$ cat src/rtl/mul_div_unit_if.sv
// Issue/result bundle between the EX-stage control and the multiply/divide unit.
interface mul_div_unit_if #(
    parameter int unsigned WIDTH = 32
);
    logic             Start;
    logic [2:0]       MDFn;
    logic [WIDTH-1:0] In1;
    logic [WIDTH-1:0] In2;
    logic             Flush;
    logic             Busy;
    logic             Done;
    logic [WIDTH-1:0] HI;
    logic [WIDTH-1:0] LO;

    modport master (
        output Start, MDFn, In1, In2, Flush,
        input  Busy, Done, HI, LO
    );

    modport slave (
        input  Start, MDFn, In1, In2, Flush,
        output Busy, Done, HI, LO
    );
endinterface

$ cat src/rtl/mul_div_unit.sv
// Iterative MULT/MULTU/DIV/DIVU (one bit per cycle) plus single-cycle MTHI/MTLO
// into the architectural HI/LO registers.
module mul_div_unit #(
    parameter int unsigned WIDTH = 32
) (
    input  logic           Clk,
    input  logic           Rst,
    mul_div_unit_if.slave  bus
);
    localparam int unsigned CW = $clog2(WIDTH + 1);
    localparam logic [CW-1:0] LAST = CW'(WIDTH - 1);

    typedef enum logic [1:0] {IDLE, CALC, FIX} state_t;

    state_t           state_q, state_d;
    logic [CW-1:0]    cnt_q, cnt_d;
    logic [WIDTH-1:0] hi_acc_q, hi_acc_d;   // product upper half / partial remainder
    logic [WIDTH-1:0] lo_acc_q, lo_acc_d;   // multiplier / dividend shifting into quotient
    logic [WIDTH-1:0] opb_q, opb_d;         // multiplicand / divisor magnitude
    logic             is_div_q, is_div_d;
    logic             neg_res_q, neg_res_d; // negate product or quotient
    logic             neg_rem_q, neg_rem_d; // remainder takes dividend sign
    logic [WIDTH-1:0] hi_q, hi_d;
    logic [WIDTH-1:0] lo_q, lo_d;
    logic             busy_q, busy_d;
    logic             done_q, done_d;

    logic             signed_op, a_neg, b_neg;
    logic [WIDTH:0]   mul_sum;
    logic [WIDTH:0]   div_shift, div_diff;
    logic [2*WIDTH-1:0] product;
    logic [WIDTH-1:0] quot_fix, rem_fix;

    // Datapath step values and next-state selection
    always_comb begin
        state_d   = state_q;
        cnt_d     = cnt_q;
        hi_acc_d  = hi_acc_q;
        lo_acc_d  = lo_acc_q;
        opb_d     = opb_q;
        is_div_d  = is_div_q;
        neg_res_d = neg_res_q;
        neg_rem_d = neg_rem_q;
        hi_d      = hi_q;
        lo_d      = lo_q;
        busy_d    = busy_q;
        done_d    = 1'b0;

        signed_op = ~bus.MDFn[0];
        a_neg     = signed_op & bus.In1[WIDTH-1];
        b_neg     = signed_op & bus.In2[WIDTH-1];

        // Shift-add: add multiplicand when the multiplier LSB is set, then
        // shift the whole {acc, multiplier} pair right by one.
        mul_sum = {1'b0, hi_acc_q} + (lo_acc_q[0] ? {1'b0, opb_q} : '0);

        // Restoring divide: the working remainder is WIDTH+1 bits; the stored
        // remainder always fits WIDTH bits because it stays below the divisor.
        div_shift = {hi_acc_q, lo_acc_q[WIDTH-1]};
        div_diff  = div_shift - {1'b0, opb_q};

        product  = neg_res_q ? -{hi_acc_q, lo_acc_q} : {hi_acc_q, lo_acc_q};
        quot_fix = neg_res_q ? -lo_acc_q : lo_acc_q;
        rem_fix  = neg_rem_q ? -hi_acc_q : hi_acc_q;

        case (state_q)
            IDLE: begin
                if (bus.Start && !bus.Flush) begin
                    case (bus.MDFn)
                        3'd0, 3'd1, 3'd2, 3'd3: begin
                            hi_acc_d  = '0;
                            lo_acc_d  = a_neg ? -bus.In1 : bus.In1;
                            opb_d     = b_neg ? -bus.In2 : bus.In2;
                            is_div_d  = bus.MDFn[1];
                            neg_res_d = a_neg ^ b_neg;
                            neg_rem_d = a_neg;
                            cnt_d     = '0;
                            busy_d    = 1'b1;
                            state_d   = CALC;
                        end
                        3'd4:    hi_d = bus.In1;
                        3'd5:    lo_d = bus.In1;
                        default: ;
                    endcase
                end
            end
            CALC: begin
                if (bus.Flush) begin
                    busy_d  = 1'b0;
                    state_d = IDLE;
                end else begin
                    if (is_div_q) begin
                        if (!div_diff[WIDTH]) begin
                            hi_acc_d = div_diff[WIDTH-1:0];
                            lo_acc_d = {lo_acc_q[WIDTH-2:0], 1'b1};
                        end else begin
                            hi_acc_d = div_shift[WIDTH-1:0];
                            lo_acc_d = {lo_acc_q[WIDTH-2:0], 1'b0};
                        end
                    end else begin
                        hi_acc_d = mul_sum[WIDTH:1];
                        lo_acc_d = {mul_sum[0], lo_acc_q[WIDTH-1:1]};
                    end
                    cnt_d = cnt_q + 1'b1;
                    if (cnt_q == LAST) begin
                        state_d = FIX;
                    end
                end
            end
            FIX: begin
                busy_d  = 1'b0;
                state_d = IDLE;
                if (!bus.Flush) begin
                    if (is_div_q) begin
                        hi_d = rem_fix;
                        lo_d = quot_fix;
                    end else begin
                        hi_d = product[2*WIDTH-1:WIDTH];
                        lo_d = product[WIDTH-1:0];
                    end
                    done_d = 1'b1;
                end
            end
            default: begin
                busy_d  = 1'b0;
                state_d = IDLE;
            end
        endcase
    end

    // State, accumulators and registered outputs
    always_ff @(posedge Clk or posedge Rst) begin
        if (Rst) begin
            state_q   <= IDLE;
            cnt_q     <= '0;
            hi_acc_q  <= '0;
            lo_acc_q  <= '0;
            opb_q     <= '0;
            is_div_q  <= 1'b0;
            neg_res_q <= 1'b0;
            neg_rem_q <= 1'b0;
            hi_q      <= '0;
            lo_q      <= '0;
            busy_q    <= 1'b0;
            done_q    <= 1'b0;
        end else begin
            state_q   <= state_d;
            cnt_q     <= cnt_d;
            hi_acc_q  <= hi_acc_d;
            lo_acc_q  <= lo_acc_d;
            opb_q     <= opb_d;
            is_div_q  <= is_div_d;
            neg_res_q <= neg_res_d;
            neg_rem_q <= neg_rem_d;
            hi_q      <= hi_d;
            lo_q      <= lo_d;
            busy_q    <= busy_d;
            done_q    <= done_d;
        end
    end

    assign bus.Busy = busy_q;
    assign bus.Done = done_q;
    assign bus.HI   = hi_q;
    assign bus.LO   = lo_q;
endmodule

$ cat src/flat_wrapper.sv
// flat-port wrapper written by rule: the top's interface ports become plain ports
module mul_div_unit_flat 
#(
    parameter int unsigned WIDTH = 32
)
  (Clk, Rst, bus_Start, bus_MDFn, bus_In1, bus_In2, bus_Flush, bus_Busy, bus_Done, bus_HI, bus_LO);
  mul_div_unit_if #(.WIDTH(WIDTH)) bus_i ();
  input  logic Clk;
  input  logic Rst;
  input wire logic [$bits(bus_i.Start)-1:0] bus_Start;
  input wire logic [$bits(bus_i.MDFn)-1:0] bus_MDFn;
  input wire logic [$bits(bus_i.In1)-1:0] bus_In1;
  input wire logic [$bits(bus_i.In2)-1:0] bus_In2;
  input wire logic [$bits(bus_i.Flush)-1:0] bus_Flush;
  output wire logic [$bits(bus_i.Busy)-1:0] bus_Busy;
  output wire logic [$bits(bus_i.Done)-1:0] bus_Done;
  output wire logic [$bits(bus_i.HI)-1:0] bus_HI;
  output wire logic [$bits(bus_i.LO)-1:0] bus_LO;
  assign bus_i.Start = bus_Start;
  assign bus_i.MDFn = bus_MDFn;
  assign bus_i.In1 = bus_In1;
  assign bus_i.In2 = bus_In2;
  assign bus_i.Flush = bus_Flush;
  assign bus_Busy = bus_i.Busy;
  assign bus_Done = bus_i.Done;
  assign bus_HI = bus_i.HI;
  assign bus_LO = bus_i.LO;
  mul_div_unit #(.WIDTH(WIDTH)) u_core (.Clk(Clk), .Rst(Rst), .bus(bus_i));
endmodule
$ cat config.mk
export PLATFORM = ihp-sg13g2
export DESIGN_NAME = mul_div_unit_flat
export DESIGN_NICKNAME = d
export VERILOG_FILES = /design/src/rtl/mul_div_unit_if.sv /design/src/rtl/mul_div_unit.sv /design/src/flat_wrapper.sv
export SDC_FILE = /design/constraint.sdc
export NUM_CORES = 1
export LEC_CHECK = 0
export BUFFER_PORTS_ARGS = -buffer_cell sg13g2_buf_2
export CAP_MARGIN = 15
export CORE_ASPECT_RATIO = 1.25
export CORE_MARGIN = 22
export CORE_UTILIZATION = 45
export CTS_CLUSTER_DIAMETER = 200
export CTS_CLUSTER_SIZE = 5
export DETAILED_ROUTE_END_ITERATION = 10
export GPL_TIMING_DRIVEN = 1
export RECOVER_POWER = 100
export SLEW_MARGIN = 5
export SYNTH_ARGS = -nofsm -noshare
export SYNTH_HDL_FRONTEND = slang
export SYNTH_SLANG_ARGS = --single-unit
$ cat constraint.sdc
create_clock -name Clk -period 4 [get_ports Clk]
set_input_delay 0.2 -clock Clk [delete_from_list [all_inputs] [get_ports Clk]]
set_output_delay 0.2 -clock Clk [all_outputs]
set_load 0.02 [all_outputs]
==> results of run 1 <==
==> worst max-delay path, stage by stage, from the launching register on <==
cell	delay (ns)
dfrbpq_1	0.22
buf_1	0.20
nor4_2	0.24
nand4_1	0.32
or4_1	0.32
nor4_2	0.17
nand4_1	0.24
nor4_2	0.34
a21oi_2	0.29
nor2_2	0.19
nand2_1	0.11
o21ai_1	0.36
o21ai_1	0.12
xnor2_1	0.12
nor2_1	0.07
a21oi_1	0.05
o21ai_1	0.09
==> registers in the layout, summed over array words and instances (netlist names), 2 cells and up <==
signal / count
u_core.lo_acc_q: 32
u_core.hi_acc_q: 32
u_core.opb_q: 32
u_core.state_q: 2
u_core.bus.HI: 32
u_core.bus.LO: 32
u_core.cnt_q: 6
==> what timing repair did <==
item | CTS | global route
hold endpoints to repair | 3 | 12
endpoints found under the setup margin | 0 | 0
hold buffers | 3 | 9
==> logic make-up (layout without fill, tap and decap cells) <==
| logic type | Yosys count | count (layout) |
|---|---|---|
| flip-flops | 173 | 173 |
| multiplexers | 42 | 42 |
| AND/OR/NAND/NOR | 824 | 824 |
| XOR/XNOR | 214 | 214 |
| AO/OA/AOI/OAI | 589 | 589 |
| buffers and inverters | 373 | 513 |
==> worst paths after layout <==
path / from / endpoint
worst min-delay path: bus_In2[25] / u_core.opb_q[25]
worst max-delay path: u_core.lo_acc_q[0] / u_core.bus.HI[23]
worst max register to register: u_core.lo_acc_q[0] / u_core.bus.HI[23]
max in group asynchronous: Rst / u_core.bus.LO[8]
min in group asynchronous: Rst / u_core.lo_acc_q[26]
worst min register to register: u_core.bus.HI[1] / u_core.bus.HI[1]
==> metal layers <==
layer   track usage (%)  vias up  part of all wire [%]
Metal1                -     7758                     -
Metal2             25.8     7199                    50
Metal3             15.1      627                    42
Metal4            0.855        6                   7.1
Metal5                0        -                 0.041
==> power by group <==
| group | total (mW) | switching [mW] | internal (mW) |
|---|---|---|---|
| Clock | 1.79 | 0.585 | 1.20 |
| Sequential | 3.23 | 0.320 | 2.91 |
| Combinational | 3.35 | 2.03 | 1.32 |
| Total | 8.37 | 2.93 | 5.43 |
==> per-stage QoR <==
step                std cells  power (mW)
floorplan                2215        5.94
global route             2355        8.87
detailed placement       2281        6.58
CTS                      2346        8.38
global placement         2281        6.51
finish                   2355        8.37
==> cell usage in the layout, fill, tap and decap left out, types with 42 or more instances in the layout <==
cell        n
nand2_1   276
xnor2_1   148
buf_1     286
dfrbpq_1  173
o21ai_1   309
a21oi_1   167
buf_2      67
nand2b_1   51
xor2_1     66
nand3_1    49
mux2_1     42
and2_1     43
nor3_1     52
nor2_1    188
inv_1      96
a22oi_1    52
==> area by class of cell <==
cell class	count	share of cell area [%]
Clock buffer	49	5.02
Clock inverter	13	0.236
Inverter	86	1.58
Multi-Input combinational cell	1669	55.3
Sequential cell	173	28.3
Timing Repair Buffer	365	9.60
==> impl_metrics.yaml, run 1 <==
die:
  tapCellCount: 0
  num_rows: 73
  io_pins: 137
  start_util_pct: 45.6
  die_h_um: 324
  dieArea_um2: 86700
  core_um2: 61700
  fp.dieW_um: 268
clock_network:
  htree_levels: 5
  root_buffer: "buf_8"
  cts_sinks: 173
  ctsResizeCount: 0
  numCtsBuffers: 49
  clk_latency_ns: 0.41
  cts_tree: "done"
  cts_buffer_depth: 3
  post-cts-setup-buffer-count: 0
  path_clk_slew_ns: 0.03
timing:
  fmax_mhz: 278
  worst_pin_slew_ns: 0.547
  setup_viol: 0
  finalWorstSetupSlack_ns: 0.404
  hold_viol: 0
  relSlewSlack_pct: 78.2
  rsz0062_at_grt: "no"
  drv_fanout: 1
  setup-tns-final_ns: 0
  drv_slew: 0
  fin_crit_sh_pct: 89.9
  timing.hold.ws_ns: 0.0507
  fin_crit_ns: 3.60
  clock_skew_ns: 0.0393
hold_path:
  hold_path.class: "in -> reg"
  whs_path_depth: 3
synth:
  synth_fp_nets: 2286
  syn_area_um2: 28200
  avgSynthCellArea_um2: 12.7
  synth_xor_xnor_area_share_pct: 11.0
  yosysMostFrequentCell: "o21ai_1"
  ys_warn_count: 1
  yosys.area_share.simple_pct: 25.1
  synth_top_area_share_pct: 30.1
  syn_inst: 2215
  synth-seq-cells: 173
  synthDistinctLibCells: 37
  yosys.area.top_type: "dfrbpq_1"
  synth_common_cells: "309 x o21ai_1, 275 x nand2_1, 194 x buf_1"
  synthMuxAreaShare_pct: 2.70
  synth_ff_type: "dfrbpq_1"
  seq_area_frac_synth_pct: 30.1
  synthTopCellsByArea: "dfrbpq_1 30%, o21ai_1 9.9%, xnor2_1 7.6%"
  synth_compound_area_share_pct: 20.3
  synth_comb_area_leader: "simple AND/OR/NAND/NOR gates"
pwr:
  ir_drop_mv: 6.15
  power.density_nw_per_um2: 279
  leakage_nw: 2110
layout:
  n_antenna_cell: 0
  area_delta_synth_final_pct: 6.43
  nets: 2415
  multi_input_area_um2: 16600
  final_util_pct: 48.6
  drive_above_1_share_pct: 5.69
  fin_area_um2: 30000
  num-fill-cells: 3792
  regArea_um2: 8480
drt:
  drcViolationCount: 0
  wl_um: 67500
  detail-route-antenna-nets: 0
  drt-initial-drc-count: 891
  wl_metal4_um: 4770
  wl_per_cell_um: 28.7
  metal2Wirelength_um: 34100
  vias_per_cell: 6.62
  firstDrtPassIters: 5
  dr_wl_metal3_um: 28600
  vias: 15600
worst_setup_path:
  cp_max_fo: 8
  crit_path_end_kind: "flop"
  required_ns: 4.24
  cp.arrival_ns: 3.84
  reg2reg_slack_ns: 0.40
  ff2ff_path_depth: 16
  worstSetupStartpointType: "flop"
  path_class: "reg -> reg"
global_routing:
  grt_pass1_vias: 14800
  grt_max_degree: 17
  grt_overflow: 0
  antenna_found_initial: 0
  grtUsageTotal_pct: 10.1
  grt_pass1_wl_um: 103000
placement:
  placed_cell_area_um2: 28400
  post-dp-hpwl_um: 55600
  port-buffer-count: 136
  pre_cts_ws_ns: 0.469
  gp_congestion: 0.543
job:
  drv_cap: 0
status:
  violations: "fanout limit"
  outcome: "complete, but fails checks"
No activity file was read; power rests on OpenSTA's default activity.
==> run 2, diff against run 1 <==
--- a/config.mk
+++ b/config.mk
@@ -14,6 +14,7 @@
 export CTS_CLUSTER_SIZE = 5
 export DETAILED_ROUTE_END_ITERATION = 10
 export GPL_TIMING_DRIVEN = 1
+export PLACE_DENSITY = 0.65
 export RECOVER_POWER = 100
 export SLEW_MARGIN = 5
 export SYNTH_ARGS = -nofsm -noshare
==> constraint.sdc (replaced) <==
create_clock -name Clk -period 3.3 [get_ports Clk]
set_input_delay 0.165 -clock Clk [delete_from_list [all_inputs] [get_ports Clk]]
set_output_delay 0.165 -clock Clk [all_outputs]
set_load 0.02 [all_outputs]
==> run 2 against run 1 <==
Against the previous run: the flow still finishes with violations (fanout limit); sequential power increased by 22%; highest routed layer unchanged; clock-buffer cell count unchanged; global-route usage increased by 0.12 points; sequential cell count unchanged; register-to-register slack got worse by 0.23 ns; first-iteration DRC count increased by 9.5%; total power increased by 23%; setup slack got worse by 0.23 ns; final cell count increased by 1.4%; combinational power increased by 24%; routed wire length increased by 0.77%; maximum frequency increased by 15%.
==> impl_metrics.yaml, run 2 (synthesis results as in run 1) <==
die:
  die_h_um: 324
  start_util_pct: 45.6
  dieArea_um2: 86700
  fp.dieW_um: 268
  tapCellCount: 0
  core_um2: 61700
  num_rows: 73
  io_pins: 137
worst_setup_path:
  cp_max_fo: 8
  crit_path_end_kind: "flop"
  path_class: "reg -> reg"
  worstSetupStartpointType: "flop"
  cp.arrival_ns: 3.39
  required_ns: 3.57
global_routing:
  grt_pass1_wl_um: 104000
  grt_max_degree: 17
  antenna_found_initial: 0
  grt_pass1_vias: 15200
  grtUsageTotal_pct: 10.2
  grt_overflow: 0
drt:
  firstDrtPassIters: 7
  drt-initial-drc-count: 976
  vias: 15900
  detail-route-antenna-nets: 0
  drcViolationCount: 0
  wl_per_cell_um: 28.5
  vias_per_cell: 6.65
  wl_um: 68000
placement:
  port-buffer-count: 136
  post-dp-hpwl_um: 55800
  gp_congestion: 0.531
  pre_cts_ws_ns: 0.0417
timing:
  fin_crit_sh_pct: 94.6
  worst_pin_slew_ns: 0.611
  drv_fanout: 1
  relSlewSlack_pct: 75.6
  fin_crit_ns: 3.12
  drv_slew: 0
  finalWorstSetupSlack_ns: 0.179
  clock_skew_ns: 0.00929
  setup_viol: 0
  hold_viol: 0
  fmax_mhz: 320
pwr:
  power.density_nw_per_um2: 338
  ir_drop_mv: 8.62
  leakage_nw: 2080
  power_mw: 10.3
clock_network:
  path_clk_slew_ns: 0.03
  numCtsBuffers: 49
  htree_levels: 5
  cts_buffer_depth: 3
  cts_sinks: 173
  root_buffer: "buf_8"
  cts_tree: "done"
  clk_latency_ns: 0.39
layout:
  mostFrequentLayoutCells: "309 x o21ai_1, 294 x buf_1, 274 x nand2_1"
  drive_above_1_share_pct: 6.66
  area_delta_synth_final_pct: 7.95
  n_antenna_cell: 0
  nets: 2447
  final_util_pct: 49.3
  mostFrequentLayoutCell: "o21ai_1"
status:
  violations: "fanout limit"
  outcome: "complete, but fails checks"
hold_path:
  hold_path.class: "in -> reg"
job:
  drv_cap: 0
[run 2: path summary, 6_finish.rpt]
kind                       cells past startpoint               start  slack [ns]                  end
hold reg to reg                                2    u_core.bus.LO[0]        0.28     u_core.bus.LO[0]
min in group asynchronous                      2                 Rst        0.23  u_core.lo_acc_q[24]
setup / recovery                              19  u_core.lo_acc_q[0]        0.18  u_core.hi_acc_q[29]
max in group asynchronous                      5                 Rst        2.21    u_core.bus.HI[28]
setup reg to reg                              19  u_core.lo_acc_q[0]        0.18  u_core.hi_acc_q[29]
hold / removal                                 3         bus_In2[24]        0.03     u_core.opb_q[24]
[run 2: critical path: stages, from the launching register on]
cell and delay, ns:
dfrbpq_2 0.24, buf_4 0.15, buf_2 0.12, buf_1 0.14
nand2_1 0.11, xnor2_1 0.18, nand2_1 0.10, o21ai_1 0.15
a21oi_1 0.12, o21ai_1 0.25, nor4_1 0.09, o21ai_1 0.18
a221oi_1 0.14, buf_1 0.10, o21ai_1 0.17, nand3_1 0.12
and4_1 0.12, o21ai_1 0.12, mux2_1 0.18, or4_1 0.20
[run 2: final cells by class]
type	count	area, um^2
fill	3822	31300
multi-input combinational	1669	16600
sequential	173	8480
timing repair buffer	397	3250
clock buffer	49	1500
inverter	86	474
clock inverter	13	70.8
[run 2: per-stage QoR]
step	instances	setup TNS [ns]	hold slack [ns]	area (um^2)
6_report	2387	0	0.0266	30400
5_1_grt	2387	-0.0695	-0.00542	30400
4_1_cts	2375	0	0.00175	30500
3_5_place_dp	2293	0	0.276	28600
3_3_place_gp	2293	0	0.272	28600
2_1_floorplan	2215	0	0.258	28200
[run 2: power breakdown]
part / switching (mW) / total, mW / internal, mW
sequential: 0.425 / 3.95 / 3.53
clock: 0.718 / 2.17 / 1.45
combinational: 2.46 / 4.15 / 1.69
[run 2: timing repair]
| action | 4_1_cts | 5_1_grt |
|---|---|---|
| gates resized for setup | 0 | 5 |
| endpoints found under the setup margin | 0 | 25 |
| setup buffers | 0 | 12 |
| endpoints found under the hold margin | 21 | 0 |
| hold buffers | 20 | 0 |
[run 2: routing by layer]
layer | track usage [%] | vias to the layer above | wire, um
Metal3 | 15.3 | 637 | 28500
Metal1 | - | 7838 | -
Metal5 | 0 | - | 24
Metal2 | 26.6 | 7378 | 35100
Metal4 | 0.400 | 12 | 4410
==> run 3, diff against run 2 <==
--- a/config.mk
+++ b/config.mk
@@ -14,6 +14,7 @@
 export CTS_CLUSTER_SIZE = 5
 export DETAILED_ROUTE_END_ITERATION = 10
 export GPL_TIMING_DRIVEN = 1
+export MAX_ROUTING_LAYER = Metal4
 export PLACE_DENSITY = 0.65
 export RECOVER_POWER = 100
 export SLEW_MARGIN = 5
==> run 3 against run 2 <==
Against the previous run: the flow still finishes with violations (fanout limit); sequential share of layout area about the same; hold slack about the same; register-to-register slack about the same.
==> impl_metrics.yaml, run 3 (synthesis results as in run 1) <==
status:
  outcome: "complete, but fails checks"
  violations: "fanout limit"
clock_network:
  cts_buffer_depth: 3
  numCtsBuffers: 49
  cts_tree: "done"
  root_buffer: "buf_8"
  path_clk_slew_ns: 0.03
  cts_sinks: 173
  htree_levels: 5
  clk_latency_ns: 0.39
worst_setup_path:
  crit_path_end_kind: "flop"
  cp.arrival_ns: 3.40
  worstSetupStartpointType: "flop"
  cp_max_fo: 8
  path_class: "reg -> reg"
  required_ns: 3.57
drt:
  wl_per_cell_um: 28.5
  drcViolationCount: 0
  wl_um: 68100
  vias_per_cell: 6.68
  detail-route-antenna-nets: 0
  drt-initial-drc-count: 1004
  vias: 16000
  firstDrtPassIters: 5
die:
  io_pins: 137
  core_um2: 61700
  num_rows: 73
  die_h_um: 324
  fp.dieW_um: 268
  dieArea_um2: 86700
  start_util_pct: 45.6
  tapCellCount: 0
global_routing:
  grt_overflow: 0
  metal3_usage_pct: 15.3
  grt-busiest-layer: "Metal2"
  grtUsageTotal_pct: 14.2
  grt_use_metal4_pct: 0.420
  grt_pass1_wl_um: 104000
  grt_pass1_vias: 15300
  antenna_found_initial: 0
  grt_max_degree: 17
  globalRoutemetal2Util_pct: 26.6
timing:
  clock_skew_ns: 0.00999
  fin_crit_ns: 3.14
  setup_viol: 0
  relSlewSlack_pct: 74.9
  fmax_mhz: 319
  drv_slew: 0
  finalWorstSetupSlack_ns: 0.165
  hold_viol: 0
  worst_pin_slew_ns: 0.630
  drv_fanout: 1
  fin_crit_sh_pct: 95.0
placement:
  placed_cell_area_um2: 28600
  post-dp-hpwl_um: 55800
  pre_cts_ws_ns: 0.0417
  port-buffer-count: 136
  gp_congestion: 0.660
pwr:
  ir_drop_mv: 8.64
  leakage_nw: 2080
  power.density_nw_per_um2: 338
layout:
  mostFrequentLayoutCell: "o21ai_1"
  nets: 2448
  mostFrequentLayoutCells: "309 x o21ai_1, 294 x buf_1, 274 x nand2_1"
  fin_area_um2: 30400
  n_antenna_cell: 0
  area_delta_synth_final_pct: 8.00
  drive_above_1_share_pct: 6.66
job:
  drv_cap: 0
hold_path:
  hold_path.class: "in -> reg"
run 3: area by class of cell:
type | count | area (um^2)
fill | 3820 | 31300
sequential | 173 | 8480
clock buffer | 49 | 1500
multi-input combinational | 1669 | 16600
clock inverter | 13 | 70.8
inverter | 86 | 474
timing repair buffer | 398 | 3270
run 3: worst max-delay path, cell delays in order (launching register included):
cell and delay [ns]:
dfrbpq_2 0.23, buf_4 0.15, buf_2 0.12, buf_1 0.15, nand2_1 0.11, xnor2_1 0.19
buf_1 0.12, a22oi_1 0.06, o21ai_1 0.10, nand3b_1 0.15, nor3_2 0.20, nor4_1 0.10
o21ai_1 0.18, a221oi_1 0.14, buf_1 0.10, o21ai_1 0.17, nand3_1 0.13, and4_1 0.12
o21ai_1 0.12, mux2_1 0.18, or4_1 0.20
run 3: per-layer routing:
| layer | routed length (um) | share of wire (%) |
|---|---|---|
| Metal2 | 34900 | 51 |
| Metal4 | 4490 | 6.6 |
| Metal3 | 28700 | 42 |
| Metal5 | 0 | 0 |
run 3: metrics by stage:
step	TNS (ns)	instances	hold slack [ns]	util (%)	total power [mW]
floorplan	0	2215	0.258	-	7.19
global placement	0	2293	0.272	46.3	7.97
detailed placement	0	2293	0.276	46.3	8.05
CTS	0	2375	0.00175	49.4	10.3
global route	-0.0861	2388	-0.00275	49.3	10.9
finish	0	2388	0.0261	49.3	10.3
run 3: path summary, 6_finish.rpt:
kind	from	end	slack [ns]	cells past startpoint
setup reg to reg	u_core.lo_acc_q[0]	u_core.hi_acc_q[29]	0.16	20
hold reg to reg	u_core.bus.LO[0]	u_core.bus.LO[0]	0.28	2
hold / removal	bus_In2[24]	u_core.opb_q[24]	0.03	3
max in group asynchronous	Rst	u_core.bus.HI[28]	2.19	5
setup / recovery	u_core.lo_acc_q[0]	u_core.hi_acc_q[29]	0.16	20
min in group asynchronous	Rst	u_core.lo_acc_q[24]	0.24	2
run 3: where the power goes:
part / total, mW / switching, mW / internal [mW]
registers: 3.96 / 0.429 / 3.53
logic: 4.15 / 2.46 / 1.69
clock network: 2.18 / 0.722 / 1.45
total: 10.3 / 3.61 / 6.67
run 3: timing repair:
action,CTS,global route
hold buffers,20,1
resized for setup,0,5
endpoints found under the setup margin,0,26
hold endpoints to repair,21,1
setup buffers,0,12
